==> src/rtl/uart_pkg.sv <==
// Shared UART constants and elaboration helpers used by the baud generator
// and the UART TX/RX blocks.
package uart_pkg;

    localparam int UART_CLOCK_IN          = 100_000_000;
    localparam int UART_BAUD_RATE         = 230_400;
    localparam int UART_OVERSAMPLING_RATE = 8;

    // Accumulator width that holds acc + num for any acc in [0, den-1].
    function automatic int phase_width(input longint unsigned num, input longint unsigned den);
        return $clog2(num + den);
    endfunction

endpackage

==> src/rtl/frac_pulse_divider.sv <==
// Fractional phase accumulator: emits a one-cycle PULSE at an average rate of
// NUM/DEN per clock, with no long-term drift.
module frac_pulse_divider
    import uart_pkg::*;
#(
    parameter int NUM = UART_BAUD_RATE * UART_OVERSAMPLING_RATE,
    parameter int DEN = UART_CLOCK_IN
) (
    input  logic CLK,
    input  logic RST,
    output logic PULSE,
    // Overflow on the coming edge; lets the parent advance counters in step with PULSE.
    output logic WRAP
);

    localparam int W = phase_width(longint'(NUM), longint'(DEN));
    localparam logic [W-1:0] NUM_W = W'(NUM);
    localparam logic [W-1:0] DEN_W = W'(DEN);

    if (NUM <= 0 || NUM > DEN) begin : g_bad_ratio
        $error("frac_pulse_divider: NUM must be in 1..DEN");
    end

    logic [W-1:0] acc;
    logic [W-1:0] sum;

    assign sum  = acc + NUM_W;
    assign WRAP = (sum >= DEN_W);

    // NOTE: sequential state uses non-blocking assignments so every register
    // samples pre-edge values; reset here is synchronous, sampled on CLK.
    always_ff @(posedge CLK) begin
        if (RST) begin
            acc   <= '0;
            PULSE <= 1'b0;
        end else if (WRAP) begin
            acc   <= sum - DEN_W;
            PULSE <= 1'b1;
        end else begin
            acc   <= sum;
            PULSE <= 1'b0;
        end
    end

endmodule

==> src/rtl/baud_generator.sv <==
// UART pulse-rate generator: DIVPULSE at BAUD_RATE*OVERSAMPLING_RATE for the
// RX sampler, BAUDPULSE on every OVERSAMPLING_RATE-th DIVPULSE for TX.
module baud_generator
    import uart_pkg::*;
#(
    parameter int BAUD_RATE         = UART_BAUD_RATE,
    parameter int CLOCK_IN          = UART_CLOCK_IN,
    parameter int OVERSAMPLING_RATE = UART_OVERSAMPLING_RATE
) (
    input  logic CLK,
    input  logic RST,
    output logic DIVPULSE,
    output logic BAUDPULSE
);

    localparam longint INC_L = longint'(BAUD_RATE) * longint'(OVERSAMPLING_RATE);
    localparam int     INC   = int'(INC_L);
    localparam int     CW    = (OVERSAMPLING_RATE > 1) ? $clog2(OVERSAMPLING_RATE) : 1;
    localparam logic [CW-1:0] CNT_LAST = CW'(OVERSAMPLING_RATE - 1);

    if (OVERSAMPLING_RATE < 1 || INC_L <= 0 || INC_L > longint'(CLOCK_IN)) begin : g_bad_params
        $error("baud_generator: need OVERSAMPLING_RATE >= 1 and 0 < BAUD_RATE*OVERSAMPLING_RATE <= CLOCK_IN");
    end

    logic          wrap;
    logic [CW-1:0] cnt;

    frac_pulse_divider #(
        .NUM (INC),
        .DEN (CLOCK_IN)
    ) u_div (
        .CLK   (CLK),
        .RST   (RST),
        .PULSE (DIVPULSE),
        .WRAP  (wrap)
    );

    // Count advances only on overflow edges, so BAUDPULSE lands on the same
    // cycle as the DIVPULSE that completes each group.
    always_ff @(posedge CLK) begin
        if (RST) begin
            cnt       <= '0;
            BAUDPULSE <= 1'b0;
        end else if (wrap) begin
            if (cnt == CNT_LAST) begin
                cnt       <= '0;
                BAUDPULSE <= 1'b1;
            end else begin
                cnt       <= cnt + CW'(1);
                BAUDPULSE <= 1'b0;
            end
        end else begin
            BAUDPULSE <= 1'b0;
        end
    end

endmodule

==> config.mk <==
export PLATFORM = asap7
export DESIGN_NAME = baud_generator
export DESIGN_NICKNAME = d
export VERILOG_FILES = /design/src/rtl/uart_pkg.sv /design/src/rtl/frac_pulse_divider.sv /design/src/rtl/baud_generator.sv
export SDC_FILE = /design/constraint.sdc
export NUM_CORES = 1
export LEC_CHECK = 0
export ABC_AREA = 1
export ABC_CLOCK_PERIOD_IN_PS = 790
export BUFFER_PORTS_ARGS = -buffer_cell BUFx2_ASAP7_75t_R
export CAP_MARGIN = 20
export CORE_UTILIZATION = 40
export CORNER = BC
export DETAILED_ROUTE_END_ITERATION = 6
export GPL_TIMING_DRIVEN = 0
export PLACE_DENSITY = 0.69
export REMOVE_ABC_BUFFERS = 1
export SLEW_MARGIN = 20
export SYNTH_ARGS = -nofsm -noshare
export SYNTH_HDL_FRONTEND = slang
export SYNTH_SLANG_ARGS = --single-unit
==> constraint.sdc <==
# times in ps, capacitances in fF
create_clock -name CLK -period 790 [get_ports CLK]
set_clock_uncertainty 15 [all_clocks]
set_input_delay 0 -clock CLK [delete_from_list [all_inputs] [get_ports CLK]]
set_output_delay 0 -clock CLK [all_outputs]
set_load 2 [all_outputs]
==> asap7_excerpts/config.mk <==
# Some lines of asap7/config.mk
# A value set with ?= is a default, which the design's own settings replace.
export DONT_USE_CELLS          = *x1p*_ASAP7* *xp*_ASAP7*
export DONT_USE_CELLS          += SDF* ICG*
export PLACE_DENSITY ?= 0.60
export MIN_ROUTING_LAYER       ?= M2
export MIN_CLK_ROUTING_LAYER   ?= M4
export MAX_ROUTING_LAYER       ?= M7
==> asap7_excerpts/tech.lef <==
# Some lines of asap7/lef/asap7_tech_1x_201209.lef
LAYER M1
  TYPE ROUTING ;
  DIRECTION VERTICAL ;
  PITCH 0.036 ;
  WIDTH 0.018 ;
END M1
LAYER M2
  TYPE ROUTING ;
  DIRECTION HORIZONTAL ;
  WIDTH 0.018 ;
  PITCH 0.045 0.036 ;
END M2
LAYER M3
  TYPE ROUTING ;
  DIRECTION VERTICAL ;
  PITCH 0.036 ;
  WIDTH 0.018 ;
END M3
LAYER M4
  TYPE ROUTING ;
  DIRECTION HORIZONTAL ;
  PITCH 0.048 ;
  WIDTH 0.024 ;
END M4
LAYER M5
  TYPE ROUTING ;
  DIRECTION VERTICAL ;
  PITCH 0.048 ;
  WIDTH 0.024 ;
END M5
LAYER M6
  TYPE ROUTING ;
  DIRECTION HORIZONTAL ;
  PITCH 0.064 ;
  WIDTH 0.032 ;
END M6
LAYER M7
  TYPE ROUTING ;
  DIRECTION VERTICAL ;
  PITCH 0.064 ;
  WIDTH 0.032 ;
  TYPE ROUTING ;
  DIRECTION VERTICAL ;
END M7
# Some lines of asap7/lef/asap7sc7p5t_28_R_1x_220121a.lef
SITE asap7sc7p5t
  CLASS CORE ;
  SIZE 0.054 BY 0.270 ;
END asap7sc7p5t
==> asap7_excerpts/setRC.tcl <==
# Some lines of asap7/setRC.tcl
# kohm/um and fF/um, for estimates until the routed wires are extracted.
set_layer_rc -layer M2 -resistance 4.62311E-02 -capacitance 1.84542E-01
set_layer_rc -layer M3 -resistance 3.63251E-02 -capacitance 1.53955E-01
set_layer_rc -layer M4 -resistance 2.03083E-02 -capacitance 1.89434E-01
set_layer_rc -layer M5 -resistance 1.93005E-02 -capacitance 1.71593E-01
set_layer_rc -layer M6 -resistance 1.18619E-02 -capacitance 1.76146E-01
set_layer_rc -layer M7 -resistance 1.25311E-02 -capacitance 1.47030E-01
set_wire_rc -signal -resistance 3.23151E-02 -capacitance 1.73323E-01
set_wire_rc -clock -resistance 5.13971E-02 -capacitance 1.44549E-01
==> asap7_excerpts/cells.lib <==
/* An excerpt, not the whole library; the values are those that the flow read. It holds, for a
   selection of cell families, the type with the most instances after synthesis (run 1). Some cells
   of the worst setup path after layout (run 1) are included. Delay tables are given for some arcs
   of that path. Further tables are examples, with their first few index points only. All files have
   the units and conditions of the first. Everything else is left out. */
/* asap7/lib/NLDM/asap7sc7p5t_AO_RVT_FF_nldm_211120.lib.gz */
library (asap7sc7p5t_AO_RVT_FF_nldm_211120) {
  delay_model : table_lookup;
  capacitive_load_unit (1,ff);
  leakage_power_unit : "1pW";
  time_unit : "1ps";
  voltage_unit : "1V";
  input_threshold_pct_fall : 50;
  input_threshold_pct_rise : 50;
  nom_temperature : 0;
  nom_voltage : 0.77;
  output_threshold_pct_fall : 50;
  output_threshold_pct_rise : 50;
  slew_lower_threshold_pct_fall : 10;
  slew_lower_threshold_pct_rise : 10;
  slew_upper_threshold_pct_fall : 90;
  slew_upper_threshold_pct_rise : 90;
  operating_conditions (PVT_0P77V_0C) {
    process : 1;
    temperature : 0;
    voltage : 0.77;
  }
  lu_table_template (delay_template_7x7_x1) {
    variable_1 : input_net_transition;
    variable_2 : total_output_net_capacitance;
  }
  cell (AOI21x1_ASAP7_75t_R) {
    area : 0.11664;
    pin (Y) {
      direction : output;
      function : "(!A1 * !B) + (!A2 * !B)";
      timing () {
        related_pin : "A2";
        timing_sense : negative_unate;
        timing_type : combinational;
        cell_rise (delay_template_7x7_x1) {
          index_1 ("5, 10, 20, 40, 80, 160, 320");
          index_2 ("0.36, 0.72, 1.44, 2.88, 5.76, 11.52, 23.04");
          values ( \
            "6.61904, 7.57595, 9.43794, 13.1391, 20.4504, 35.0378, 64.2007", \
            "7.76555, 8.77546, 10.6628, 14.3608, 21.6687, 36.3202, 65.4578", \
            "9.39493, 10.5845, 12.7651, 16.7629, 24.143, 38.7732, 67.8957", \
            "11.7534, 13.1869, 15.8286, 20.4805, 28.7235, 43.594, 72.5818", \
            "15.2158, 17.0023, 20.3459, 26.1667, 36.0269, 52.7429, 82.5106", \
            "20.6427, 22.9044, 27.1395, 34.3163, 46.5634, 66.3428, 100.886", \
            "29.273, 32.1719, 37.6842, 47.0505, 62.379, 87.3435, 128.041" \
          );
        }
      }
    }
    pin (A1) {
      direction : input;
      capacitance : 1.23979;
    }
    pin (A2) {
      direction : input;
      capacitance : 1.08977;
    }
    pin (B) {
      direction : input;
      capacitance : 1.24162;
    }
  }
}
/* asap7/lib/NLDM/asap7sc7p5t_INVBUF_RVT_FF_nldm_220122.lib.gz */
library (asap7sc7p5t_INVBUF_RVT_FF_nldm_211120) {
  lu_table_template (delay_template_7x7_x1) {
    variable_1 : input_net_transition;
    variable_2 : total_output_net_capacitance;
  }
  cell (INVx1_ASAP7_75t_R) {
    area : 0.04374;
    leakage_power () {
      value : 32.6162;
    }
    pin (Y) {
      direction : output;
      function : "!A";
    }
    pin (A) {
      direction : input;
      capacitance : 0.683716;
    }
  }
  cell (INVx2_ASAP7_75t_R) {
    area : 0.05832;
    pin (Y) {
      direction : output;
      function : "!A";
      timing () {
        related_pin : "A";
        timing_sense : negative_unate;
        timing_type : combinational;
        cell_fall (delay_template_7x7_x1) {
          index_1 ("5, 10, 20, 40, 80, 160, 320");
          index_2 ("1.44, 2.88, 5.76, 11.52, 23.04, 46.08, 92.16");
          values ( \
            "4.47426, 6.20442, 9.5891, 16.3103, 29.6125, 56.3383, 109.688", \
            "5.5889, 7.70026, 11.1566, 17.8942, 31.1912, 57.9566, 111.218", \
            "7.02784, 9.84565, 14.151, 21.0103, 34.3626, 60.9401, 114.352", \
            "8.81972, 12.6278, 18.3764, 26.9845, 40.8532, 67.3162, 120.692", \
            "10.8972, 15.9492, 23.5895, 35.3561, 52.8341, 80.2448, 133.61", \
            "13.0908, 19.7824, 30.0078, 45.5245, 69.041, 104.484, 160.105", \
            "14.6247, 23.7224, 37.5652, 58.4144, 90.0868, 136.842, 207.862" \
          );
        }
      }
    }
    pin (A) {
      direction : input;
      capacitance : 1.32045;
    }
  }
}
/* asap7/lib/NLDM/asap7sc7p5t_SIMPLE_RVT_FF_nldm_211120.lib.gz */
library (asap7sc7p5t_SIMPLE_RVT_FF_nldm_250407) {
  lu_table_template (delay_template_7x7) {
    variable_1 : input_net_transition;
    variable_2 : total_output_net_capacitance;
  }
  power_lut_template (power_template_7x7) {
    variable_1 : input_transition_time;
    variable_2 : total_output_net_capacitance;
  }
  cell (NAND3x1_ASAP7_75t_R) {
    area : 0.16038;
    cell_leakage_power : 109.163;
    leakage_power () {
      value : 109.163;
    }
    pin (Y) {
      direction : output;
      function : "(!A) + (!B) + (!C)";
      internal_power () {
        related_pin : "C";
        rise_power (power_template_7x7) {
          index_1 ("5, 10");
          index_2 ("0.72, 1.44");
          values ( \
            "1.21546, 1.2178", \
            "1.19615, 1.19833" \
          );
        }
      }
    }
    pin (A) {
      direction : input;
      capacitance : 1.42068;
    }
    pin (B) {
      direction : input;
      capacitance : 1.38196;
    }
    pin (C) {
      direction : input;
      capacitance : 1.33341;
    }
  }
  cell (XOR2x2_ASAP7_75t_R) {
    area : 0.16038;
    cell_leakage_power : 157.72;
    leakage_power () {
      value : 157.72;
    }
    pin (Y) {
      direction : output;
      function : "(A * !B) + (!A * B)";
      timing () {
        related_pin : "A";
        timing_sense : non_unate;
        timing_type : combinational;
        cell_rise (delay_template_7x7) {
          index_1 ("5, 10, 20, 40, 80, 160, 320");
          index_2 ("1.44, 2.88, 5.76, 11.52, 23.04, 46.08, 92.16");
          values ( \
            "23.4709, 26.0977, 30.5693, 38.6187, 54.0005, 84.4399, 145.205", \
            "24.9618, 27.5928, 32.0635, 40.1134, 55.4939, 85.9426, 146.701", \
            "27.5547, 30.1879, 34.6614, 42.7134, 58.1006, 88.5449, 149.304", \
            "31.3886, 34.001, 38.463, 46.5056, 61.9142, 92.3565, 153.093", \
            "37.0121, 39.6316, 44.0942, 52.1406, 67.5065, 97.9539, 158.701", \
            "45.4209, 48.0438, 52.5235, 60.5976, 75.9754, 106.402, 167.142", \
            "58.165, 60.816, 65.3113, 73.4073, 88.825, 119.302, 180.009" \
          );
        }
      }
    }
    pin (A) {
      direction : input;
      capacitance : 0.995826;
    }
    pin (B) {
      direction : input;
      capacitance : 1.08174;
    }
  }
}
/* asap7/lib/NLDM/asap7sc7p5t_SEQ_RVT_FF_nldm_220123.lib */
library (asap7sc7p5t_SEQ_RVT_FF_nldm_220123) {
  power_lut_template (passive_power_template_7x1) {
    variable_1 : input_transition_time;
  }
  cell (DFFHQNx1_ASAP7_75t_R) {
    area : 0.2916;
    leakage_power () {
      value : 150.698;
    }
    pin (QN) {
      direction : output;
      function : "IQN";
    }
    pin (CLK) {
      direction : input;
      capacitance : 0.52201;
      internal_power () {
        when : "(!D * !QN)";
        fall_power (passive_power_template_7x1) {
          index_1 ("5, 10, 20");
          values ( \
            "0.729938, 0.724046, 0.718802" \
          );
        }
      }
    }
    pin (D) {
      direction : input;
      capacitance : 0.62135;
    }
    ff (IQN,IQNN) {
      clocked_on : "CLK";
      next_state : "!D";
    }
  }
}
Cells and area after synthesis (run 1), for the excerpt's cell types

Cells by type:

| cell             | count | area of all instances (µm²) |
|---|---|---|
| INVx1            | 31    | 1.356 |
| DFFHQNx1         | 24    | 6.998 |
| NAND3x1          | 24    | 3.849 |
| XOR2x2           | 24    | 3.849 |
| AOI21x1          | 24    | 2.799 |
| INVx2            | 1     | 0.058 |
| other types (21) | 97    | 10.527 |
| all cells        | 225   | 29.437 |

Worst setup path after layout (run 1), arc by arc

Loads are pin plus wire capacitance. Wire resistance can move a delay away from a plain table lookup.

Path type: reg-to-reg
Launch clock arrival: 37.4 ps

Arcs:

| cell     | timing arc | edges        | wire delay to the input (ps) | slew at the input (ps) | output load (fF) | arc delay (ps) | output arrival (ps) |
|---|---|---|---|---|---|---|---|
| DFFHQNx1 | CLK to QN  | rise to rise | 0.0                          | 32.3                   | 6.65             | 60.1           | 97.6 |
| NOR2x2   | A to Y     | rise to fall | 0.9                          | 48.4                   | 4.87             | 21.3           | 119.8 |
| NAND2x2  | B to Y     | fall to rise | 0.6                          | 25.6                   | 2.90             | 14.1           | 134.4 |
| XOR2x2   | A to Y     | rise to rise | 0.2                          | 16.6                   | 3.08             | 29.5           | 164.2 |
| OAI21x1  | B to Y     | rise to fall | 0.3                          | 14.1                   | 4.87             | 17.3           | 181.8 |
| AOI21x1  | A2 to Y    | fall to rise | 0.7                          | 28.3                   | 8.57             | 32.6           | 215.1 |
| INVx2    | A to Y     | rise to fall | 1.4                          | 57.8                   | 1.12             | 8.8            | 225.3 |
| NAND2x1  | B to Y     | fall to rise | 0.1                          | 12.2                   | 2.40             | 13.2           | 238.6 |
| NOR2x1   | A to Y     | rise to fall | 0.2                          | 21.0                   | 26.25            | 69.0           | 307.8 |
| OAI21x1  | A2 to Y    | fall to rise | 1.7                          | 144.8                  | 1.13             | 24.4           | 333.9 |
| NAND2x1  | B to Y     | rise to fall | 0.1                          | 32.0                   | 1.29             | 10.7           | 344.6 |
| NOR2x1   | B to Y     | fall to rise | 0.1                          | 14.0                   | 0.68             | 7.9            | 352.7 |

Arrival: 352.7 ps
Required time: 805.4 ps
Setup slack: 452.6 ps

==> metrics.cfg, run 1 <==
[synthesis]
avgSynthCellArea_um2=0.131
synth_warnings=1
netlist_instances=225
ys.flop_type=DFFHQNx1
ys_ff_latch=24
ys_seq_area_share_pct=23.8
synth_area_leaders=DFFHQNx1 (24%), NAND3x1 (13%), XOR2x2 (13%), AOI21x1 (9.5%), OAI21x1 (9.1%)
ys_top_cells_by_count=INVx1 (31), AOI21x1 (24), DFFHQNx1 (24), NAND3x1 (24), XOR2x2 (24)
ys_async_sr_fraction_pct=0
synth_area_um2=29.4
synth_top_cell_area_share_pct=23.8
synth_cell_types=27
post-synth-top-count-cell=INVx1
synth_top_cell_by_area=DFFHQNx1

[final_layout]
num-fill-cells=366
multi_input_area_um2=19.9
area_growth_pct=5.89
fin_util_pct=43.7
layout-drive-gt1-share_pct=25.1
nNetsFinal=230
seq_area_um2=7.00
fin_cells=289
n_antenna_cell=0

[cts]
h-tree-depth=1
clockBufferDepth=2
numClockSinks=24
path_clk_slew_ps=33
postCtsSetupRepairBufs=0
cts_made_buffers=3
insertion_delay_ps=38
cts_resized=0
cts_root_buf=BUFx2
postCtsHoldBufs=4
cts_tree=done

[worst_setup_path]
path_cells=NOR2x2, NAND2x2, XOR2x2, OAI21x1, AOI21x1, INVx2, NAND2x1, NOR2x1, OAI21x1, NAND2x1, NOR2x1
endpoint_kind=register
crit_required_ps=805
r2r-end=u_div.acc[24]$_SDFF_PP0_
start_kind=register
rrSetupSlack_ps=453
cp.arrival_ps=353
critPathSlowestCell=NOR2x1
r2r_cells=11
critPathMaxFanout=20
rr_startpoint=u_div.acc[14]$_SDFF_PP0_
max_stage_delay_ps=69
critical_path_class=reg2reg

[route]
route.m4.wl_um=15
drt-m2-wl_um=184
wire_per_inst_um=1.52
drc=0
ant_nets=0
drtIter0Drc=26
routed_wl_um=439
vias=1762
vias_per_cell=6.10
firstDrtPassIters=3
wl_m3_um=227

[pwr]
p_leak_nw=20.4
p_int_mw=0.0752
clockPowerShare_pct=18.7
p_per_area_nw_per_um2=3710
power_frac_seq_pct=45.4
swShare_pct=35.0
p_comb_share_pct=35.9
switching_power_mw=0.0405
irDropWorstVdd_mv=0.708

[place]
hpwl_um=310
io_buffers=3
place.gp.congestion=0.526
dp.cells=281

[floorplanning]
die_area_um2=112
pin_count=4
fp.dieW_um=10.6
fp.coreArea_um2=71.4
initial_core_util_pct=41.2
die_y_um=10.6
rows=31

[timing]
grt_setup_unrepaired=false
fin_tns_setup_ps=0
post-route-period-util_pct=42.7
relSlewSlack_pct=44.4
maxSlewViolCount=0
hold_viol_final=0
period_needed_ps=337
setup_viol=0
worst_slew_pin_slew_ps=178
max_freq_ghz=2.96

[global_routing]
grt.total_usage_pct=5.28
grt_pass1_vias=1679
grt_pass1_wl_um=751
grt_max_degree=22
grt.overflow.total=0

[outcome]
outcome=completed

[worst_hold_path]
min_to=u_div.acc[25]$_SDFF_PP0_
min-delay-path-class=in2reg
holdCritStartpoint=RST
min_delay_path_depth=6

[job]
maxCapViolCount=0

power by group through the flow:
stage / sequential [mW] / clock, mW / combinational (mW)
3_3_place_gp: 0.0543 / 0 / 0.0407
4_1_cts: 0.0526 / 0.0221 / 0.0416
6_report: 0.0525 / 0.0217 / 0.0415
3_5_place_dp: 0.0544 / 0 / 0.0409
5_1_grt: 0.0528 / 0.0232 / 0.0432
2_1_floorplan: 0.0540 / 0 / 0.0379
cell usage in the layout (no fill, tap or decap):
master	instances
INVx1	31
DFFHQNx1	24
XOR2x2	24
NAND3x1	24
AOI21x1	24
OAI21x1	23
NOR2x1	16
NAND2x1	15
BUFx2	10
AND2x2	7
XNOR2x2	4
OR4x1	3
OR2x2	3
NOR2x2	3
NOR3x1	3
AND3x1	2
AO21x1	2
OR5x1	1
NAND2x2	1
INVx2	1
NAND3x2	1
OA21x2	1
AOI211x1	1
AND4x1	1
INVx3	1
BUFx12	1
logic make-up after synthesis:
group           Yosys count  share of synthesized area [%]
compound gates           51                           20.2
simple gates             80                           32.2
xor+xnor                 28                           15.3
flops                    24                           23.8
buf+inv                  42                           8.57
flip-flops by register name, indices dropped and copies added, names as in the netlist:
signal,flops
u_div.acc,19
BAUDPULSE,1
u_div.PULSE,1
cnt,3
worst max-delay path, delay by kind of cell (launching register included):
family | cells | cell delay (ps)
AOI/OAI and AO/OA | 3 | 74
buffers and inverters | 1 | 9
and+or+nand+nor | 6 | 136
xor gates and xnor gates | 1 | 30
DFF | 1 | 60
layout make-up:
| cell class | count | share of cell area (%) |
|---|---|---|
| multi-input cells | 159 | 63.9 |
| flip-flops and latches | 24 | 22.5 |
| well taps | 62 | 5.80 |
| inverters | 32 | 4.54 |
| repair buffers | 8 | 2.39 |
| clock buffers | 3 | 0.702 |
| clock inverters | 1 | 0.234 |
per-layer routing:
layer  up-vias  GRT usage, %  share of wire, %
M1         728             -                 -
M2         982          11.8                42
M3          43          11.0                52
M4           9         0.584               3.4
M5           0          1.94               2.5
M6           0             0                 0
M7           -             0                 0
through the flow:
step / cell area [um^2] / hold WS, ps / total power, mW / setup slack (ps)
5_1_grt: 31.2 / 2.91 / 0.119 / 440
6_report: 31.2 / 0.906 / 0.116 / 453
2_1_floorplan: 28.3 / -20.3 / 0.0918 / 476
4_1_cts: 31.2 / 1.26 / 0.116 / 452
3_5_place_dp: 30.6 / 22.8 / 0.0953 / 452
3_3_place_gp: 30.4 / 23.2 / 0.0951 / 449
how the worst max path moves through the flow:
stage | startpoint | to | cells after the start
final | u_div.acc[14]$_SDFF_PP0_ | u_div.acc[24]$_SDFF_PP0_ | 11
after global placement | u_div.acc[14]$_SDFF_PP0_ | BAUDPULSE$_SDFF_PP0_ | 10
after floorplan | u_div.acc[13]$_SDFF_PP0_ | BAUDPULSE$_SDFF_PP0_ | 10
after detailed placement | u_div.acc[14]$_SDFF_PP0_ | u_div.acc[24]$_SDFF_PP0_ | 11
after CTS | u_div.acc[14]$_SDFF_PP0_ | u_div.acc[24]$_SDFF_PP0_ | 11
after global routing | u_div.acc[14]$_SDFF_PP0_ | u_div.acc[24]$_SDFF_PP0_ | 11
(Power assumes the default switching activity.)
==> inputs of run 2 (changes only) <==
--- a/config.mk
+++ b/config.mk
@@ -5,8 +5,8 @@
 export SDC_FILE = /design/constraint.sdc
 export NUM_CORES = 1
 export LEC_CHECK = 0
-export ABC_AREA = 1
-export ABC_CLOCK_PERIOD_IN_PS = 790
+export ABC_AREA = 0
+export ABC_CLOCK_PERIOD_IN_PS = 350
 export BUFFER_PORTS_ARGS = -buffer_cell BUFx2_ASAP7_75t_R
 export CAP_MARGIN = 20
 export CORE_UTILIZATION = 40
==> constraint.sdc (replaced) <==
# times in ps, capacitances in fF
create_clock -name CLK -period 350 [get_ports CLK]
set_clock_uncertainty 15 [all_clocks]
set_input_delay 0 -clock CLK [delete_from_list [all_inputs] [get_ports CLK]]
set_output_delay 0 -clock CLK [all_outputs]
set_load 2 [all_outputs]
==> metrics.cfg, run 2 <==
[worst_setup_path]
path_cells=AND5x1, OR5x1, AO32x1, OR4x2, OAI22x1, AND5x1, OA21x2  ; was NOR2x2, NAND2x2, XOR2x2, OAI21x1, AOI21x1, INVx2, NAND2x1, NOR2x1, OAI21x1, NAND2x1, NOR2x1
crit_required_ps=368  ; was 805 ps
critPathSlowestCell=DFFHQNx1  ; was NOR2x1
worst_path_most_repeated_cell=AND5x1
endpoint_kind=register  ; unchanged
start_kind=register  ; unchanged
cp.arrival_ps=350  ; was 353 ps
critical_path_class=reg2reg  ; unchanged
max_stage_delay_ps=58  ; was 69 ps
critPathMaxFanout=15  ; was 20

[timing]
relSlewSlack_pct=71.7  ; was 44.4%
grt_setup_unrepaired=false  ; unchanged
maxSlewViolCount=0  ; unchanged
hold_viol_final=0  ; unchanged
post-route-period-util_pct=94.9  ; was 42.7%
setup_viol=0  ; unchanged
fin_hold_ws_ps=8.18  ; was 0.906 ps
fin_tns_setup_ps=0  ; unchanged
period_needed_ps=332  ; was 337 ps
worst_slew_pin_slew_ps=90.6  ; was 178 ps
layout_setup_ws_ps=18.0  ; was 453 ps
max_freq_ghz=3.01  ; was 2.96 GHz

[place]
hpwl_um=246  ; was 310 um
pre_cts_slack_ps=18.9  ; was 452 ps
place.gp.congestion=0.521  ; was 0.526
io_buffers=3  ; unchanged

[cts]
insertion_delay_ps=38  ; about the same
postCtsHoldBufs=4  ; unchanged
path_clk_slew_ps=33  ; about the same
cts_tree=done  ; unchanged
cts_made_buffers=3  ; unchanged
clockBufferDepth=2  ; unchanged
cts_root_buf=BUFx2  ; unchanged
cts_resized=0  ; unchanged
h-tree-depth=1  ; unchanged
numClockSinks=24  ; unchanged
postCtsSetupRepairBufs=0  ; unchanged

[route]
vias_per_cell=6.73  ; was 6.10
ant_nets=0  ; unchanged
drtIter0Drc=20  ; was 26
drc=0  ; unchanged
wire_per_inst_um=1.63  ; was 1.52 um
vias=1481  ; was 1,762
routed_wl_um=359  ; was 439 um
firstDrtPassIters=4  ; was 3

[pwr]
p_per_area_nw_per_um2=10000  ; was 3710 nW/um^2
finalPower_mw=0.230  ; was 0.116 mW
p_leak_nw=14.4  ; was 20.4 nW
irDropWorstVdd_mv=1.95  ; was 0.708 mV

[synthesis]
synth_area_leaders=DFFHQNx1 (33%), XNOR2x2 (5.2%), AND3x1 (4.5%), OR3x1 (4.5%), AO21x1 (4.1%)  ; was DFFHQNx1 (24%), NAND3x1 (13%), XOR2x2 (13%), AOI21x1 (9.5%), OAI21x1 (9.1%)
synth_top_cell_area_share_pct=32.7  ; was 23.8%
avgSynthCellArea_um2=0.131  ; about the same
ys_async_sr_fraction_pct=0  ; unchanged
post-synth-top-count-cell=DFFHQNx1  ; was INVx1
synth_area_um2=21.4  ; was 29.4 um^2
netlist_instances=164  ; was 225
synth_cell_types=36  ; was 27
ys.flop_type=DFFHQNx1  ; unchanged
synth_top_cell_by_area=DFFHQNx1  ; unchanged
synth_warnings=1  ; unchanged
ys_ff_latch=24  ; unchanged
ys_seq_area_share_pct=32.7  ; was 23.8%
ys_top_cells_by_count=DFFHQNx1 (24), INVx1 (15), AND3x1 (11), OR3x1 (11), AO21x1 (10)  ; was INVx1 (31), AOI21x1 (24), DFFHQNx1 (24), NAND3x1 (24), XOR2x2 (24)

[global_routing]
grt_pass1_vias=1379  ; was 1,679
grt_pass1_wl_um=592  ; was 751 um
grt_max_degree=24  ; was 22
grt.overflow.total=0  ; unchanged
grt.total_usage_pct=5.10  ; was 5.28%

[final_layout]
mostFrequentLayoutCells=DFFHQNx1 (24), INVx1 (15), AND3x1 (11), OR3x1 (11)  ; was INVx1 (31), DFFHQNx1 (24), XOR2x2 (24), NAND3x1 (24), AOI21x1 (24)
largest_reg_flops=19  ; unchanged
n_antenna_cell=0  ; unchanged
num-fill-cells=243  ; was 366
area_growth_pct=7.43  ; was 5.89%
nNetsFinal=171  ; was 230
max_flop_register=u_div.acc  ; unchanged
layout-drive-gt1-share_pct=32.7  ; was 25.1%
final_common_cell=DFFHQNx1  ; was INVx1
top_regs=u_div.acc (19), cnt (3)  ; unchanged

[floorplanning]
die_y_um=9.31  ; was 10.6 um
rows=26  ; was 31
fp.dieW_um=9.31  ; was 10.6 um
initial_core_util_pct=42.1  ; was 41.2%
fp.coreArea_um2=50.8  ; was 71.4 um^2
pin_count=4  ; unchanged
die_area_um2=86.8  ; was 112 um^2

[job]
maxCapViolCount=0  ; unchanged

[outcome]
outcome=completed  ; unchanged

[worst_hold_path]
min-delay-path-class=in2reg  ; unchanged

run 2: cell count changes in the layout (fill, tap and decap cells not counted), sizes merged, moves of 7 or more:
cell | previous run | this run
OA21 | 1 | 8
INV | 33 | 16
XOR2 | 24 | 2
AO21 | 2 | 10
OR3 | 0 | 15
OAI21 | 23 | 6
NAND3 | 25 | 1
NOR2 | 19 | 4
AOI21 | 24 | 6
AND3 | 2 | 11
NAND2 | 16 | 5
run 2: worst paths after layout:
kind	startpoint	endpoint	slack, ps	depth (start not counted)
min reg2reg	cnt[1]$_SDFFE_PP0P_	BAUDPULSE$_SDFF_PP0_	33	2
max	u_div.acc[8]$_SDFFE_PP0P_	u_div.acc[11]$_SDFFE_PP0P_	18	7
max reg2reg	u_div.acc[8]$_SDFFE_PP0P_	u_div.acc[11]$_SDFFE_PP0P_	18	7
min	RST	u_div.acc[13]$_SDFF_PP0_	8	5
run 2: through the flow:
step	util [%]	instance area (um^2)	instances
final	45.3	23.0	220
after global routing	45.3	23.0	220
after CTS	45.3	23.0	220
after detailed placement	44.1	22.4	212
after global placement	44.1	22.4	212
after floorplan	-	20.7	157
run 2: power by group:
group / total [mW] / switching, mW / internal [mW]
clock network: 0.0484 / 0.0348 / 0.0135
registers: 0.124 / 0.0104 / 0.113
logic: 0.0579 / 0.0289 / 0.0290
run 2: routing by layer:
layer	vias up	GRT usage, %	wire length, um
M1	594	-	-
M2	807	10.8	138
M3	70	11.3	189
M4	10	1.69	27
M5	0	0.685	3
M6	0	0	0
M7	-	0	0
run 2: cell families after synthesis:
group	share of synthesized area, %
AOI/OAI and AO/OA	23.0
buffers and inverters	6.47
DFF	32.7
xor gates and xnor gates	7.56
and+or+nand+nor	30.2
run 2: final cells by class:
class                           instances  area [um^2]  share of cell area (%)
Clock buffer                            3        0.219                   0.951
Clock inverter                          1       0.0729                   0.317
Inverter                               15        0.656                    2.85
Multi-Input combinational cell        118         13.0                    56.6
Sequential cell                        24         7.00                    30.4
Tap cell                               52         1.52                    6.59
Timing Repair Buffer                    7        0.510                    2.22
run 2: critical path, delay by kind of cell (launching register included):
family | cells | cell delay [ps]
AO/OA/AOI/OAI | 3 | 93
AND/OR/NAND/NOR | 4 | 156
flip-flops | 1 | 58
==> inputs of run 3 (changes only) <==
--- a/config.mk
+++ b/config.mk
@@ -6,14 +6,14 @@
 export NUM_CORES = 1
 export LEC_CHECK = 0
 export ABC_AREA = 0
-export ABC_CLOCK_PERIOD_IN_PS = 350
+export ABC_CLOCK_PERIOD_IN_PS = 300
 export BUFFER_PORTS_ARGS = -buffer_cell BUFx2_ASAP7_75t_R
 export CAP_MARGIN = 20
-export CORE_UTILIZATION = 40
+export CORE_UTILIZATION = 55
 export CORNER = BC
 export DETAILED_ROUTE_END_ITERATION = 6
 export GPL_TIMING_DRIVEN = 0
-export PLACE_DENSITY = 0.69
+export PLACE_DENSITY = 0.89
 export REMOVE_ABC_BUFFERS = 1
 export SLEW_MARGIN = 20
 export SYNTH_ARGS = -nofsm -noshare
==> constraint.sdc (replaced) <==
# times in ps, capacitances in fF
create_clock -name CLK -period 300 [get_ports CLK]
set_clock_uncertainty 15 [all_clocks]
set_input_delay 0 -clock CLK [delete_from_list [all_inputs] [get_ports CLK]]
set_output_delay 0 -clock CLK [all_outputs]
set_load 2 [all_outputs]
==> metrics.cfg, run 3 (synthesized netlist as in run 2, its figures left out) <==
[worst_setup_path]
crit_family=simple AND/OR/NAND/NOR gates  ; unchanged
crit_required_ps=315  ; was 368 ps
critical_path_class=reg2reg  ; unchanged
critPathSlowestCell=DFFHQNx1  ; unchanged
endpoint_kind=register  ; unchanged
crit_buf_inv=1  ; was 0
critPathMaxFanout=7  ; was 15
cp.arrival_ps=310  ; was 350 ps
max_stage_delay_ps=49  ; was 58 ps
rrSetupSlack_ps=5  ; was 18 ps
path_cells=AND5x2, OR5x1, AO32x1, OR4x2, OAI22x1, BUFx3, OA211x2, OA21x2  ; was AND5x1, OR5x1, AO32x1, OR4x2, OAI22x1, AND5x1, OA21x2
start_kind=register  ; unchanged

[pwr]
irDropWorstVdd_mv=3.33  ; was 1.95 mV
p_leak_nw=17.8  ; was 14.4 nW
p_per_area_nw_per_um2=11000  ; was 10000 nW/um^2

[outcome]
outcome=completed  ; unchanged

[floorplanning]
initial_core_util_pct=58.0  ; was 42.1%
fp.coreArea_um2=36.9  ; was 50.8 um^2
die_y_um=8.24  ; was 9.31 um
rows=22  ; was 26
pin_count=4  ; unchanged
die_area_um2=67.9  ; was 86.8 um^2
fp.dieW_um=8.24  ; was 9.31 um

[final_layout]
layout-drive-gt1-share_pct=44.3  ; was 32.7%
area_growth_pct=18.0  ; was 7.43%
mostFrequentLayoutCells=BUFx3 (21), DFFHQNx1 (19), INVx1 (15)  ; was DFFHQNx1 (24), INVx1 (15), AND3x1 (11), OR3x1 (11)
largest_reg_flops=19  ; unchanged
fin_util_pct=68.5  ; was 45.3%
top_regs=u_div.acc (19), cnt (3)  ; unchanged
nNetsFinal=195  ; was 171
n_antenna_cell=0  ; unchanged
final_common_cell=BUFx3  ; was DFFHQNx1
fin_cells=236  ; was 220
max_flop_register=u_div.acc  ; unchanged
final_cell_area_um2=25.3  ; was 23.0 um^2

[global_routing]
grt.overflow.total=0  ; unchanged
grt_max_degree=18  ; was 24
grt_pass1_vias=1503  ; was 1,379
grt_pass1_wl_um=666  ; was 592 um
grt.total_usage_pct=7.65  ; was 5.10%

[route]
firstDrtPassIters=3  ; was 4
ant_nets=0  ; unchanged
drtIter0Drc=44  ; was 20
drc=0  ; unchanged
vias=1628  ; was 1,481
wire_per_inst_um=1.76  ; was 1.63 um
routed_wl_um=416  ; was 359 um
vias_per_cell=6.90  ; was 6.73

[timing]
maxSlewViolCount=0  ; unchanged
hold_viol_final=0  ; unchanged
post-route-period-util_pct=98.3  ; was 94.9%
fin_hold_ws_ps=11.5  ; was 8.18 ps
worst_slew_pin_slew_ps=93.0  ; was 90.6 ps
setup_viol=0  ; unchanged
period_needed_ps=295  ; was 332 ps
layout_setup_ws_ps=5.21  ; was 18.0 ps
max_freq_ghz=3.39  ; was 3.01 GHz
relSlewSlack_pct=70.9  ; was 71.7%

[place]
dp.cells=204  ; was 212
place_area_um2=22.2  ; was 22.4 um^2
place.gp.congestion=0.464  ; was 0.521
io_buffers=3  ; unchanged
hpwl_um=235  ; was 246 um
pre_cts_slack_ps=-30.1  ; was 18.9 ps

[job]
maxCapViolCount=0  ; unchanged

[worst_hold_path]
min-delay-path-class=in2reg  ; unchanged

[cts]
cts_made_buffers=3  ; unchanged
h-tree-depth=1  ; unchanged
clockBufferDepth=2  ; unchanged
insertion_delay_ps=38  ; about the same
numClockSinks=24  ; unchanged
cts_tree=done  ; unchanged
cts_root_buf=BUFx2  ; unchanged
path_clk_slew_ps=31  ; was 33 ps

-- run 3: cell count changes in the layout (fill, tap and decap cells not counted) --
cell,before,now
BUFx3,0,21
DFFHQNx1,24,19
DFFHQNx2,0,5
OA22x2,1,3
AND5x1,3,2
AND5x2,0,1
BUFx2,10,11
BUFx4f,0,1
INVx3,1,0
-- run 3: worst reg2reg max path: stages, from the launching register on --
cell	delay, ps
DFFHQNx1	49
AND5x2	29
OR5x1	40
AO32x1	32
OR4x2	42
OAI22x1	24
BUFx3	22
OA211x2	20
OA21x2	15
-- run 3: path summary, 6_finish.rpt --
check,from,to,cells past startpoint
worst max register to register,u_div.acc[12]$_SDFFE_PP0P_,u_div.acc[20]$_SDFF_PP0_,8
worst max-delay path,u_div.acc[12]$_SDFFE_PP0P_,u_div.acc[20]$_SDFF_PP0_,8
worst min-delay path,RST,u_div.acc[25]$_SDFF_PP0_,6
worst min register to register,cnt[1]$_SDFFE_PP0P_,BAUDPULSE$_SDFF_PP0_,2
-- run 3: layer usage --
| metal | share of wire (%) | track usage [%] | wire (um) | vias up |
|---|---|---|---|---|
| M1 | - | - | - | 648 |
| M2 | 33 | 15.9 | 137 | 872 |
| M3 | 55 | 17.5 | 229 | 100 |
| M4 | 11 | 1.97 | 45 | 8 |
| M5 | 0.96 | 1.29 | 4 | 0 |
| M6 | 0 | 0 | 0 | 0 |
| M7 | 0 | 0 | 0 | - |
-- run 3: where the power goes --
group	switching (mW)	internal, mW
Combinational	0.0369	0.0376
Clock	0.0392	0.0217
Sequential	0.0104	0.132
Total	0.0864	0.192
-- run 3: final cells by class --
class	instances	area [um^2]
Tap cell	44	1.28
Timing Repair Buffer	29	2.42
Sequential cell	24	7.07
Clock buffer	4	0.335
Inverter	15	0.656
Fill cell	177	11.6
Multi-Input combinational cell	120	13.5
-- run 3: stage by stage --
| stage | total power, mW | TNS [ps] |
|---|---|---|
| final | 0.278 | 0 |
| after global routing | 0.284 | -0.463 |
| after detailed placement | 0.215 | -343 |
| after floorplan | 0.207 | -26.3 |
| after CTS | 0.275 | 0 |
| after global placement | 0.213 | -278 |
-- run 3: what timing repair did --
item | CTS | global route
resized for setup | 4 | 2
hold buffers | 5 | 0
hold endpoints to repair | 10 | 0
setup buffers | 12 | 9
gates cloned | 2 | 0
endpoints found under the setup margin | 21 | 8
pin swaps | 2 | 7
